$ cat src/rtl/spi_master_arbiter.sv
// spi_master_arbiter: round-robin sharing of one SPI master among four requesters, with timeout and inter-transaction gap
module spi_master_arbiter #(
    parameter logic [15:0] TIMEOUT = 16'd4096,
    parameter logic [1:0]  GAP_CYC = 2'd2
) (
    input  logic         clk,
    input  logic         rst_n,
    input  logic [3:0]   req,
    input  logic [15:0]  req_len,
    input  logic [15:0]  req_period,
    input  logic [3:0]   req_loop,
    input  logic [127:0] req_odata,
    output logic [3:0]   gnt,
    output logic [3:0]   done,
    output logic [3:0]   err,
    output logic [31:0]  rdata,
    output logic         busy,
    output logic         spi_start,
    output logic         spi_loop,
    output logic [3:0]   spi_len,
    output logic [3:0]   spi_period,
    output logic [31:0]  spi_odata,
    input  logic         spi_end,
    input  logic [31:0]  spi_idata
);
    localparam logic [1:0] IDLE = 2'd0, RUN = 2'd1, GAP = 2'd2;
    // The IDLE arbitration cycle is the last low cycle of the gap, so GAP itself lasts GAP_CYC-1 cycles.
    localparam logic [1:0] GAP_LAST = GAP_CYC - 2'd2;
    logic [1:0]  state, ptr, win, gap_cnt;
    logic [15:0] cnt;
    logic        fin_ok, tmo;
    assign fin_ok = spi_end && cnt != 16'd0;
    assign tmo = cnt == TIMEOUT;
    always_comb begin
        win = ptr;
        for (int i = 3; i >= 0; i--)
            if (req[ptr + 2'(i)]) win = ptr + 2'(i);
    end
    always_ff @(posedge clk or negedge rst_n) begin
        if (!rst_n) begin
            state      <= IDLE;
            ptr        <= '0;
            gap_cnt    <= '0;
            cnt        <= '0;
            gnt        <= '0;
            done       <= '0;
            err        <= '0;
            rdata      <= '0;
            busy       <= 1'b0;
            spi_start  <= 1'b0;
            spi_loop   <= 1'b0;
            spi_len    <= '0;
            spi_period <= '0;
            spi_odata  <= '0;
        end else begin
            done <= '0;
            err  <= '0;
            case (state)
                IDLE: if (|req) begin
                    state      <= RUN;
                    ptr        <= win + 2'd1;
                    cnt        <= '0;
                    busy       <= 1'b1;
                    gnt        <= 4'b0001 << win;
                    spi_start  <= 1'b1;
                    spi_len    <= req_len[4*win +: 4];
                    spi_period <= req_period[4*win +: 4];
                    spi_loop   <= req_loop[win];
                    spi_odata  <= req_odata[32*win +: 32];
                end
                RUN: begin
                    cnt <= cnt + 16'd1;
                    if (fin_ok || tmo) begin
                        done      <= fin_ok ? gnt : 4'd0;
                        err       <= fin_ok ? 4'd0 : gnt;
                        rdata     <= fin_ok ? spi_idata : rdata;
                        gnt       <= '0;
                        spi_start <= 1'b0;
                        gap_cnt   <= '0;
                        busy      <= GAP_CYC > 2'd1;
                        state     <= (GAP_CYC > 2'd1) ? GAP : IDLE;
                    end
                end
                GAP: if (gap_cnt == GAP_LAST) begin
                    state <= IDLE;
                    busy  <= 1'b0;
                end else begin
                    gap_cnt <= gap_cnt + 2'd1;
                end
                default: begin
                    state <= IDLE;
                    busy  <= 1'b0;
                end
            endcase
        end
    end
endmodule

$ cat config.mk
export PLATFORM = asap7
export DESIGN_NAME = spi_master_arbiter
export DESIGN_NICKNAME = d
export VERILOG_FILES = /design/src/rtl/spi_master_arbiter.sv
export SDC_FILE = /design/constraint.sdc
export NUM_CORES = 1
export LEC_CHECK = 0
export BUFFER_PORTS_ARGS = -buffer_cell BUFx4_ASAP7_75t_R
export CAP_MARGIN = 20
export CORE_MARGIN = 3
export CORE_UTILIZATION = 46
export CORNER = WC
export DETAILED_ROUTE_END_ITERATION = 10
export GPL_TIMING_DRIVEN = 0
export PLACE_DENSITY = 0.89
export SLEW_MARGIN = 40
export SYNTH_ARGS = -nofsm -noshare
export SYNTH_HDL_FRONTEND = slang
export SYNTH_SLANG_ARGS = --single-unit
$ cat constraint.sdc
# times in ps, capacitances in fF
create_clock -name clk -period 589 [get_ports clk]
set_clock_uncertainty 10 [all_clocks]
set_input_delay 29.45 -clock clk [delete_from_list [all_inputs] [get_ports clk]]
set_output_delay 29.45 -clock clk [all_outputs]
set_load 2 [all_outputs]
# Word level (Yosys, flattened, before mapping)
# Index checks and enable logic that the tools add are counted.
# word_totals
regBits	109
inputBits	203
output_inout_bits	87
wordCells	88
# classes
addsub	6
n_lt_le_gt_ge	5
eq_ne	7
n_shift	4
muxes	38
reduce_logical	14
# ops
operator	count
128-bit by 8-bit variable part select with 32-bit output	1
4-bit two-way mux	8
16-bit case mux with 2 select lines	1
16-bit by 5-bit variable part select with 4-bit output	2
2-bit two-way mux	9
16-bit by 1-bit adder with 16-bit output, second input constant	1
16-bit by 13-bit == test with 1-bit output, second input constant	1
16-bit two-way mux	1
16-bit nonzero test	1
2-bit by 3-bit < comparator with 1-bit output, second input constant	5
3-bit AND reduction	4
1-bit binary-select mux with 2-bit select	5
1-bit two-way mux	9
2-bit inequality test, second input constant	4
4-bit case mux with 2 select lines	1
2-bit by 1-bit adder with 2-bit output, second input constant	3
2-bit case mux with 3 select lines	1
2-bit adder, second input constant	2
2-bit zero test	2
2-bit case mux with 2 select lines	1
2-bit AND reduction	2
2-bit nonzero test	2
4-bit OR reduction	1
1-bit by 2-bit << shifter with 4-bit output, first input constant	1
other kinds (6)	6

# Longest topological paths before layout
# Gate-level depths: netlist of the first run.
# logic_depth
depth_word	10
ltp_mapped	9

# Least setup slack after synthesis of the first run
# Ideal clock, no wire load.
# synth_timing
kind	register to register
startpoint	reg cnt[1]
endpoint	reg cnt[14]
setup_ps	33.9
t_arrival_ps	545.1
required_ps	545.1
slack_ps	0.0
stages_incl_launch_ff	7
path_buffers	0
path_cell_list	DFFASRHQNx1 > OR4x2 > OR5x2 > OR4x1 > OR4x1 > XOR2x2 > AND2x2
# synth_via
elab_chain_len	2
# synth_lines
item	line	text
start: declaration	30	logic [15:0] cnt;
start signal: assignment	72	cnt <= cnt + 16'd1;
16-bit by 1-bit adder with 16-bit output	72	
16-bit case mux with 2 select lines	58	case (state)
# Every way passes these cells.
# A chain may end at the register's enable or synchronous reset.

# Final worst setup path of the first run
# layout_timing
startpoint	reg cnt[0]
endpoint	reg cnt[14]
# The elaborated chain is that of the path after synthesis.

==> flow_metrics.py, run 1 <==
metrics = {
    "clock_tree": {
        "insertion_delay_ps": 100,
        "cts_tree": "done",
        "clk_pin_slew_ps": 49,
        "cts_sinks": 109,
        "h-tree-depth": 3,
        "clock_path_buffers": 2,
        "cts-root-buf": "BUFx4",
        "cts_made_buffers": 9,
    },
    "sta": {
        "finalSetupViolations": 0,
        "fin_setup_tns_ps": 0,
        "fin_crit_sh": 0.988,
        "slew_headroom": 0.606,
        "worst_slew_pin_slew_ps": 126,
        "min_period_ps": 582,
        "drv_slew": 0,
        "clock.fmax_ghz": 1.72,
        "rsz0062_at_grt": "yes",
        "hold_ws_ps": -0.0138,
        "hold_viol_final": 1,
    },
    "job": {
        "cap_violations": 0,
    },
    "synth": {
        "async_flop_share": 1.00,
        "synth_cells": 654,
        "synth-xor-area-share": 0.00352,
        "ys_ff_latch": 109,
        "synth_compound_area_frac": 0.286,
        "yosysTopAreaCell": "DFFASRHQNx1",
        "synthAdderAreaFrac": 0,
        "syn_area_sq_um": 91.1,
        "seq_area_frac_synth": 0.454,
        "synth_ff_type": "DFFASRHQNx1",
        "synth_top_cell_area_share": 0.454,
        "synth_comb_area_leader": "compound AO/OA/AOI/OAI gates",
        "synth_simple_gate_area_share": 0.165,
        "synth_area_leaders": "DFFASRHQNx1 (45%), AND2x2 (8.4%), AO221x1 (6.6%)",
        "syn_avg_cell_area_sq_um": 0.139,
        "yosysWarnings": 1,
        "ys_types": 35,
    },
    "critical_path": {
        "cp_common_cell": "OR4x1",
        "r2r_slack_ps": 7,
        "cp.required_ps": 653,
        "crit_type": "reg2reg",
        "startpoint": "cnt[0]",
        "rr_worst_depth": 7,
        "worst_path_max_delay_cell": "OR5x2",
        "worstSetupEndpoint": "cnt[14]",
        "rr_endpoint": "cnt[14]",
        "cpPeakStageDelay_ps": 102,
        "path_buf_inv": 1,
        "end_kind": "flop",
        "worstPathArrival_ps": 646,
        "path_cells": "BUFx6f, OR4x2, OR5x2, OR4x1, OR4x1, XOR2x2, AND2x2",
        "critPathLaunchType": "flop",
        "crit_family": "simple AND/OR/NAND/NOR gates",
        "timing.rr.start": "cnt[0]",
        "cp_max_fo": 9,
        "crit_cells": 7,
    },
    "global_route": {
        "grt_use_m4": 0.0826,
        "track_usage": 0.100,
        "grt_pass1_wl_um": 5040,
        "gr-max-usage-layer": "M2",
        "first_global_vias": 8820,
        "grt-ovfl-total": 0,
        "grtUsagem2": 0.176,
        "grt_max_degree": 48,
        "grt_use_m3": 0.174,
    },
    "routing": {
        "num_vias": 9032,
        "postRouteAntennaNets": 0,
        "routed_wl_um": 3510,
        "drtIter0Drc": 179,
        "wl_per_cell_um": 2.59,
        "detail_route.first_pass.iterations": 5,
        "drc_errors": 0,
        "viasPerCell": 6.66,
    },
    "worst_hold_path": {
        "hold_class": "in2reg",
    },
    "die": {
        "start_util": 0.471,
        "die_y_um": 20.1,
        "dieWidth_um": 20.1,
        "num_io_pins": 290,
        "coreArea_sq_um": 193,
        "die_area_sq_um": 403,
        "std_cell_rows": 51,
    },
    "final_layout": {
        "num-fill-cells": 812,
        "layout-area-overhead-vs-synth_pct": 58.9,
        "drive_gt1_frac": 0.570,
        "final_cells": 1357,
        "final_util": 0.748,
        "antenna_cells": 0,
        "final_nets": 1453,
    },
    "placement": {
        "portBuffers": 288,
        "dp_hpwl_um": 2680,
        "gp_congestion": 0.568,
        "dp.cells": 1154,
    },
    "status": {
        "status": "finished, violations left",
        "violations": "hold timing",
    },
    "power_and_ir_drop": {
        "power_leakage_nw": 1600,
        "cellPowerDensity_nw_per_um2": 7520,
        "ir_drop_v": 0.00279,
        "power_mw": 1.09,
    },
}
final cells by class:
type,count,area (sq um),area share
repair buffers,477,44.0,0.304
multi-input cells,390,41.4,0.286
flip-flops and latches,109,41.3,0.286
tie cells,109,4.77,0.0330
inverters,103,4.51,0.0311
plain buffers,51,3.79,0.0262
well taps,102,2.97,0.0206
clock buffers,11,1.17,0.00806
clock inverters,5,0.729,0.00504
synthesized netlist by cell type (2+ instances only):
library cell,count
OA211x2,2
OA21x2,57
OAI21x1,14
AO32x1,3
AOI22x1,4
AO22x1,35
OR3x1,9
NOR2x1,16
DFFASRHQNx1,109
INVx1,103
AOI21x1,3
OR2x2,2
AND4x1,3
BUFx2,50
XOR2x2,2
OA22x2,12
AO221x1,41
OR4x1,5
AND2x2,87
NAND2x1,38
OR4x2,2
AND3x1,2
AO21x1,43
worst min-delay path by stage:
stage	from	endpoint	cells after the start
floorplan	rst_n	busy	0
global placement	spi_idata[24]	rdata[24]	2
detailed placement	rst_n	spi_odata[19]	1
CTS	spi_end	err[1]	4
global route	req_odata[39]	spi_odata[7]	3
finish	spi_end	err[1]	4
tightest hold or removal path: cells and delay by family:
kind	cells	cell delay, ps
buffers and inverters	2	54
AND/OR/NAND/NOR	2	56
cell usage in the layout (no fill, tap or decap), types with 4 or more instances in the layout:
cell type    netlist  layout
BUFx4              0     296
BUFx2             50     235
DFFASRHQNx1      109     109
TIEHIx1            1     109
INVx1            103     103
AND2x2            87      87
OA21x2            57      57
AO21x1            43      43
AO221x1           41      41
NAND2x1           38      38
AO22x1            35      35
NOR2x1            16      16
OAI21x1           14      14
OA22x2            12      12
OR3x1              9       9
OR4x1              5       5
AOI22x1            4       4
state kept, by name, indices dropped and copies added (netlist names):
register,cells
done,4
spi_start,1
busy,1
cnt,16
ptr,2
gap_cnt,2
err,4
spi_period,4
spi_loop,1
spi_odata,32
rdata,32
gnt,4
state,2
spi_len,4
power breakdown:
part / total, mW / switching, mW / leakage [nW] / internal (mW)
sequential: 0.298 / 0.0375 / 256 / 0.260
clock: 0.0919 / 0.0597 / 28.1 / 0.0322
combinational: 0.699 / 0.320 / 1320 / 0.377
through the flow:
step	worst slack (ps)	instance area (sq um)
final	6.84	145
after global routing	-5.33	145
after CTS	2.29	144
after detailed placement	-26.7	129
after global placement	-22.2	128
after floorplan	0.00366	95.8
logic make-up after synthesis:
| logic type | after synthesis |
|---|---|
| AO/OA/AOI/OAI | 220 |
| XOR/XNOR | 2 |
| AND/OR/NAND/NOR | 168 |
| other | 1 |
| flip-flops | 109 |
| buffers and inverters | 154 |
repair_timing:
item | CTS | global route
hold buffers | 176 | 4
endpoints found under the hold margin | 186 | 6
pin swaps | 1 | 1
endpoints found under the setup margin | 2 | 9
resized for setup | 0 | 0
cloned | 0 | 0
setup buffers | 3 | 2
metal layers:
layer,routed length (um),up-vias
M7,0,-
M1,-,3300
M5,396,10
M2,951,4665
M4,726,184
M3,1440,863
M6,0,10
(Power assumes the default switching activity.)
==> run 2, diff against run 1 <==
--- a/config.mk
+++ b/config.mk
@@ -13,6 +13,7 @@
 export DETAILED_ROUTE_END_ITERATION = 10
 export GPL_TIMING_DRIVEN = 0
 export PLACE_DENSITY = 0.89
+export SETUP_SLACK_MARGIN = 50.0
 export SLEW_MARGIN = 40
 export SYNTH_ARGS = -nofsm -noshare
 export SYNTH_HDL_FRONTEND = slang
==> flow_metrics.py, run 2 (same netlist as run 1, synthesis figures left out) <==
metrics = {
    "job": {
        "cap_violations": 0,
    },
    "die": {
        "coreArea_sq_um": 193,
        "std_cell_rows": 51,
        "dieWidth_um": 20.1,
        "die_area_sq_um": 403,
        "die_y_um": 20.1,
        "start_util": 0.471,
        "num_io_pins": 290,
    },
    "routing": {
        "viasPerCell": 6.62,
        "detail_route.first_pass.iterations": 4,
        "postRouteAntennaNets": 0,
        "num_vias": 9036,
        "drc_errors": 0,
        "drtIter0Drc": 194,
        "wl_per_cell_um": 2.58,
        "routed_wl_um": 3520,
    },
    "sta": {
        "slew_headroom": 0.547,
        "finalSetupViolations": 0,
        "hold_ws_ps": 0.523,
        "hold_viol_final": 0,
        "clock.fmax_ghz": 1.87,
        "rsz0062_at_grt": "yes",
        "fin_crit_sh": 0.907,
        "worst_slew_pin_slew_ps": 145,
        "drv_slew": 0,
        "min_period_ps": 534,
    },
    "critical_path": {
        "path_cells": "BUFx6f, OR4x2, OR5x2, OR4x1, OR4x1, XOR2x2, AND2x2",
        "crit_family": "simple AND/OR/NAND/NOR gates",
        "timing.rr.start": "cnt[0]",
        "cp_max_fo": 3,
        "crit_type": "reg2reg",
        "cp.required_ps": 651,
        "path_buf_inv": 1,
        "cpPeakStageDelay_ps": 101,
        "cp_common_cell": "OR4x1",
        "rr_endpoint": "cnt[14]",
        "worstPathArrival_ps": 596,
        "worst_path_max_delay_cell": "DFFASRHQNx1",
        "critPathLaunchType": "flop",
        "rr_worst_depth": 7,
        "r2r_slack_ps": 55,
        "end_kind": "flop",
    },
    "power_and_ir_drop": {
        "ir_drop_v": 0.00273,
        "cellPowerDensity_nw_per_um2": 7470,
        "power_mw": 1.09,
        "power_leakage_nw": 1610,
    },
    "global_route": {
        "grt_pass1_wl_um": 5080,
        "grt-ovfl-total": 0,
        "first_global_vias": 8663,
        "track_usage": 0.102,
        "grt_max_degree": 44,
    },
    "final_layout": {
        "drive_gt1_frac": 0.573,
        "layout_common_cells": "BUFx4 (296), BUFx2 (236), DFFASRHQNx1 (109), TIEHIx1 (109), INVx1 (102)",
        "final_cells": 1365,
        "antenna_cells": 0,
        "final_common_cell": "BUFx4",
        "final_nets": 1461,
        "final_util": 0.752,
        "largestRegisters": "rdata (32), spi_odata (32), cnt (16)",
        "layout-area-overhead-vs-synth_pct": 59.6,
    },
    "clock_tree": {
        "cts-root-buf": "BUFx4",
        "clk_pin_slew_ps": 48,
        "insertion_delay_ps": 99,
        "clock_path_buffers": 2,
        "cts_made_buffers": 9,
        "cts_tree": "done",
        "cts_sinks": 109,
        "h-tree-depth": 3,
    },
    "worst_hold_path": {
        "hold_class": "in2async",
    },
    "placement": {
        "dp.cells": 1154,
        "dp_hpwl_um": 2610,
        "portBuffers": 288,
        "gp_congestion": 0.582,
    },
    "status": {
        "status": "finished, final reports clean",
    },
}
[run 2: cell type report]
class                      count  area (sq um)
inverter                     103          4.52
multi-input combinational    390          41.4
clock inverter                 5         0.729
tap                          102          2.97
timing repair buffer         485          44.6
sequential                   109          41.3
clock buffer                  11          1.20
tie                          109          4.77
fill                         785          48.0
buffer                        51          3.85
[run 2: worst reg2reg max path: cells and delay by family (launching register included)]
kind,cells,stage delay [ps]
xor+xnor,1,55
simple gates,5,308
buf+inv,1,34
flops,1,101
[run 2: routing by layer]
metal,wire [um],up-vias,GRT usage
M7,0,-,0
M3,1450,891,0.178
M5,384,2,0.0663
M6,0,2,0
M2,956,4617,0.183
M1,-,3316,-
M4,728,208,0.0802
[run 2: how the worst max path moves through the flow]
stage	startpoint	endpoint	cells after the start
finish	cnt[0]	cnt[14]	7
global route	ptr[1]	spi_odata[21]	9
CTS	cnt[0]	rdata[29]	9
detailed placement	cnt[1]	cnt[14]	6
global placement	cnt[1]	cnt[14]	6
floorplan	cnt[0]	cnt[14]	7
[run 2: what timing repair did]
item                                   CTS  global route
endpoints found under the hold margin  186             1
gates resized for setup                  0             6
setup buffers                            9             6
setup endpoints to repair               33            49
hold buffers                           179             1
pin swaps                                5             3
[run 2: stage by stage]
step	setup slack [ps]	TNS, ps	cell area (sq um)
global placement	-9.60	-9.60	128
finish	54.7	0	145
CTS	42.9	0	145
global route	47.5	0	145
detailed placement	-15.2	-17.5	129
floorplan	11.4	0	95.8
[run 2: where the power goes]
| group | internal (mW) | leakage [nW] | switching [mW] |
|---|---|---|---|
| Clock | 0.0331 | 28.8 | 0.0595 |
| Combinational | 0.376 | 1320 | 0.319 |
| Sequential | 0.260 | 256 | 0.0368 |
| Total | 0.669 | 1610 | 0.415 |
==> run 3, diff against run 2 <==
==> constraint.sdc (replaced) <==
# times in ps, capacitances in fF
create_clock -name clk -period 589 [get_ports clk]
set_clock_uncertainty 10 [all_clocks]
set_input_delay 117.8 -clock clk [delete_from_list [all_inputs] [get_ports clk]]
set_output_delay 117.8 -clock clk [all_outputs]
set_load 2 [all_outputs]
==> flow_metrics.py, run 3 (same netlist as run 1, synthesis figures left out) <==
metrics = {
    "critical_path": {
        "path_buf_inv": 1,
        "crit_type": "reg2reg",
        "path_cells": "BUFx6f, OR4x2, OR5x2, OR4x1, OR4x1, XOR2x2, AND2x2",
        "worst_path_max_delay_cell": "DFFASRHQNx1",
        "cp_common_cell": "OR4x1",
        "timing.rr.start": "cnt[0]",
        "worstSetupEndpoint": "cnt[14]",
        "cpPeakStageDelay_ps": 101,
        "rr_worst_depth": 7,
        "end_kind": "flop",
        "crit_cells": 7,
        "r2r_slack_ps": 54,
        "worstPathArrival_ps": 597,
        "crit_family": "simple AND/OR/NAND/NOR gates",
        "startpoint": "cnt[0]",
        "cp_max_fo": 3,
        "critPathLaunchType": "flop",
        "cp.required_ps": 651,
        "rr_endpoint": "cnt[14]",
    },
    "clock_tree": {
        "clk_pin_slew_ps": 48,
        "cts_tree": "done",
        "cts_made_buffers": 9,
        "cts-root-buf": "BUFx4",
        "cts_sinks": 109,
        "clock_path_buffers": 2,
        "h-tree-depth": 3,
        "insertion_delay_ps": 99,
    },
    "routing": {
        "wl_m2_um": 900,
        "wl_per_cell_um": 2.61,
        "detail_route.first_pass.iterations": 4,
        "viasPerCell": 6.69,
        "wl_m4_um": 676,
        "drtIter0Drc": 194,
        "drc_errors": 0,
        "dr_wl_m3_um": 1070,
        "num_vias": 7900,
        "routed_wl_um": 3080,
        "postRouteAntennaNets": 0,
    },
    "worst_hold_path": {
        "hold_class": "in2async",
    },
    "final_layout": {
        "layout-area-overhead-vs-synth_pct": 44.7,
        "final_util": 0.681,
        "final_nets": 1276,
        "final_cells": 1180,
        "antenna_cells": 0,
        "design_area_sq_um": 132,
        "final_common_cell": "BUFx4",
        "largestRegisters": "rdata (32), spi_odata (32), cnt (16)",
        "drive_gt1_frac": 0.500,
        "layout_common_cells": "BUFx4 (296), DFFASRHQNx1 (109), TIEHIx1 (109), INVx1 (102), AND2x2 (87)",
    },
    "global_route": {
        "grt_pass1_wl_um": 4420,
        "track_usage": 0.0886,
        "grt_use_m4": 0.0821,
        "gr-max-usage-layer": "M2",
        "first_global_vias": 7423,
        "grtUsagem2": 0.165,
        "grt-ovfl-total": 0,
        "grt_max_degree": 44,
        "grt_use_m3": 0.129,
    },
    "sta": {
        "clock.fmax_ghz": 1.87,
        "final.setup.worst_slack_ps": 54.0,
        "fin_setup_tns_ps": 0,
        "hold_viol_final": 0,
        "worst_slew_pin_slew_ps": 120,
        "hold_ws_ps": 26.5,
        "finalSetupViolations": 0,
        "rsz0062_at_grt": "no",
        "min_period_ps": 535,
        "fin_crit_sh": 0.908,
        "drv_slew": 0,
        "slew_headroom": 0.627,
    },
    "power_and_ir_drop": {
        "power_leakage_nw": 1420,
        "power_mw": 1.03,
        "p_switching_mw": 0.393,
        "clkPwrFrac": 0.089,
        "switching_share": 0.380,
        "combPwrFrac": 0.625,
        "ir_drop_v": 0.00251,
        "seq_power_share": 0.285,
        "p_int_mw": 0.639,
        "cellPowerDensity_nw_per_um2": 7850,
    },
    "die": {
        "die_y_um": 20.1,
        "dieWidth_um": 20.1,
        "die_area_sq_um": 403,
        "num_io_pins": 290,
        "start_util": 0.471,
        "std_cell_rows": 51,
        "coreArea_sq_um": 193,
    },
    "placement": {
        "place_area_sq_um": 129,
        "dp_hpwl_um": 2610,
        "dp_slack_ps": -15.2,
        "portBuffers": 288,
        "gp_congestion": 0.582,
        "dp.cells": 1154,
    },
    "job": {
        "cap_violations": 0,
    },
    "status": {
        "status": "finished, final reports clean",
    },
}
## run 3: changes by cell type in the layout (fill, tap and decap cells not counted), sizes merged
cell,before,now
BUF,547,362
## run 3: worst min path at each step
stage                  from            end  slack, ps  cells past startpoint
floorplan           cnt[11]        cnt[11]         77                      1
global placement     cnt[5]         cnt[5]         82                      1
detailed placement   cnt[5]         cnt[5]         84                      1
CTS                   rst_n      rdata[31]        0.7                      1
global route          rst_n       rdata[0]         22                      2
finish                rst_n  spi_odata[27]         26                      2
## run 3: power groups by stage
stage / logic [mW] / registers [mW] / clock network (mW)
2_1_floorplan: 0.434 / 0.299 / 0
3_3_place_gp: 0.631 / 0.302 / 0
3_5_place_dp: 0.639 / 0.304 / 0
4_1_cts: 0.648 / 0.295 / 0.0935
5_1_grt: 0.677 / 0.299 / 0.0982
6_report: 0.646 / 0.295 / 0.0922
## run 3: what timing repair did
action | 4_1_cts | 5_1_grt
hold endpoints to repair | 0 | 10
setup buffers | 9 | 0
resized for setup | 0 | 4
pin swaps | 5 | 2
hold buffers | 0 | 1
endpoints found under the setup margin | 33 | 28
## run 3: layer usage
metal	vias to the layer above	share of wire
M1	2946	-
M2	4021	0.29
M3	721	0.35
M4	200	0.22
M5	8	0.14
M6	4	0
M7	-	0
## run 3: layout make-up
type	instances	area, sq um
plain buffers	51	3.83
flip-flops and latches	109	41.3
clock inverters	5	0.729
repair buffers	300	31.0
multi-input cells	390	41.4
well taps	102	2.97
fillers	991	61.6
clock buffers	11	1.20
inverters	103	4.52
tie cells	109	4.77
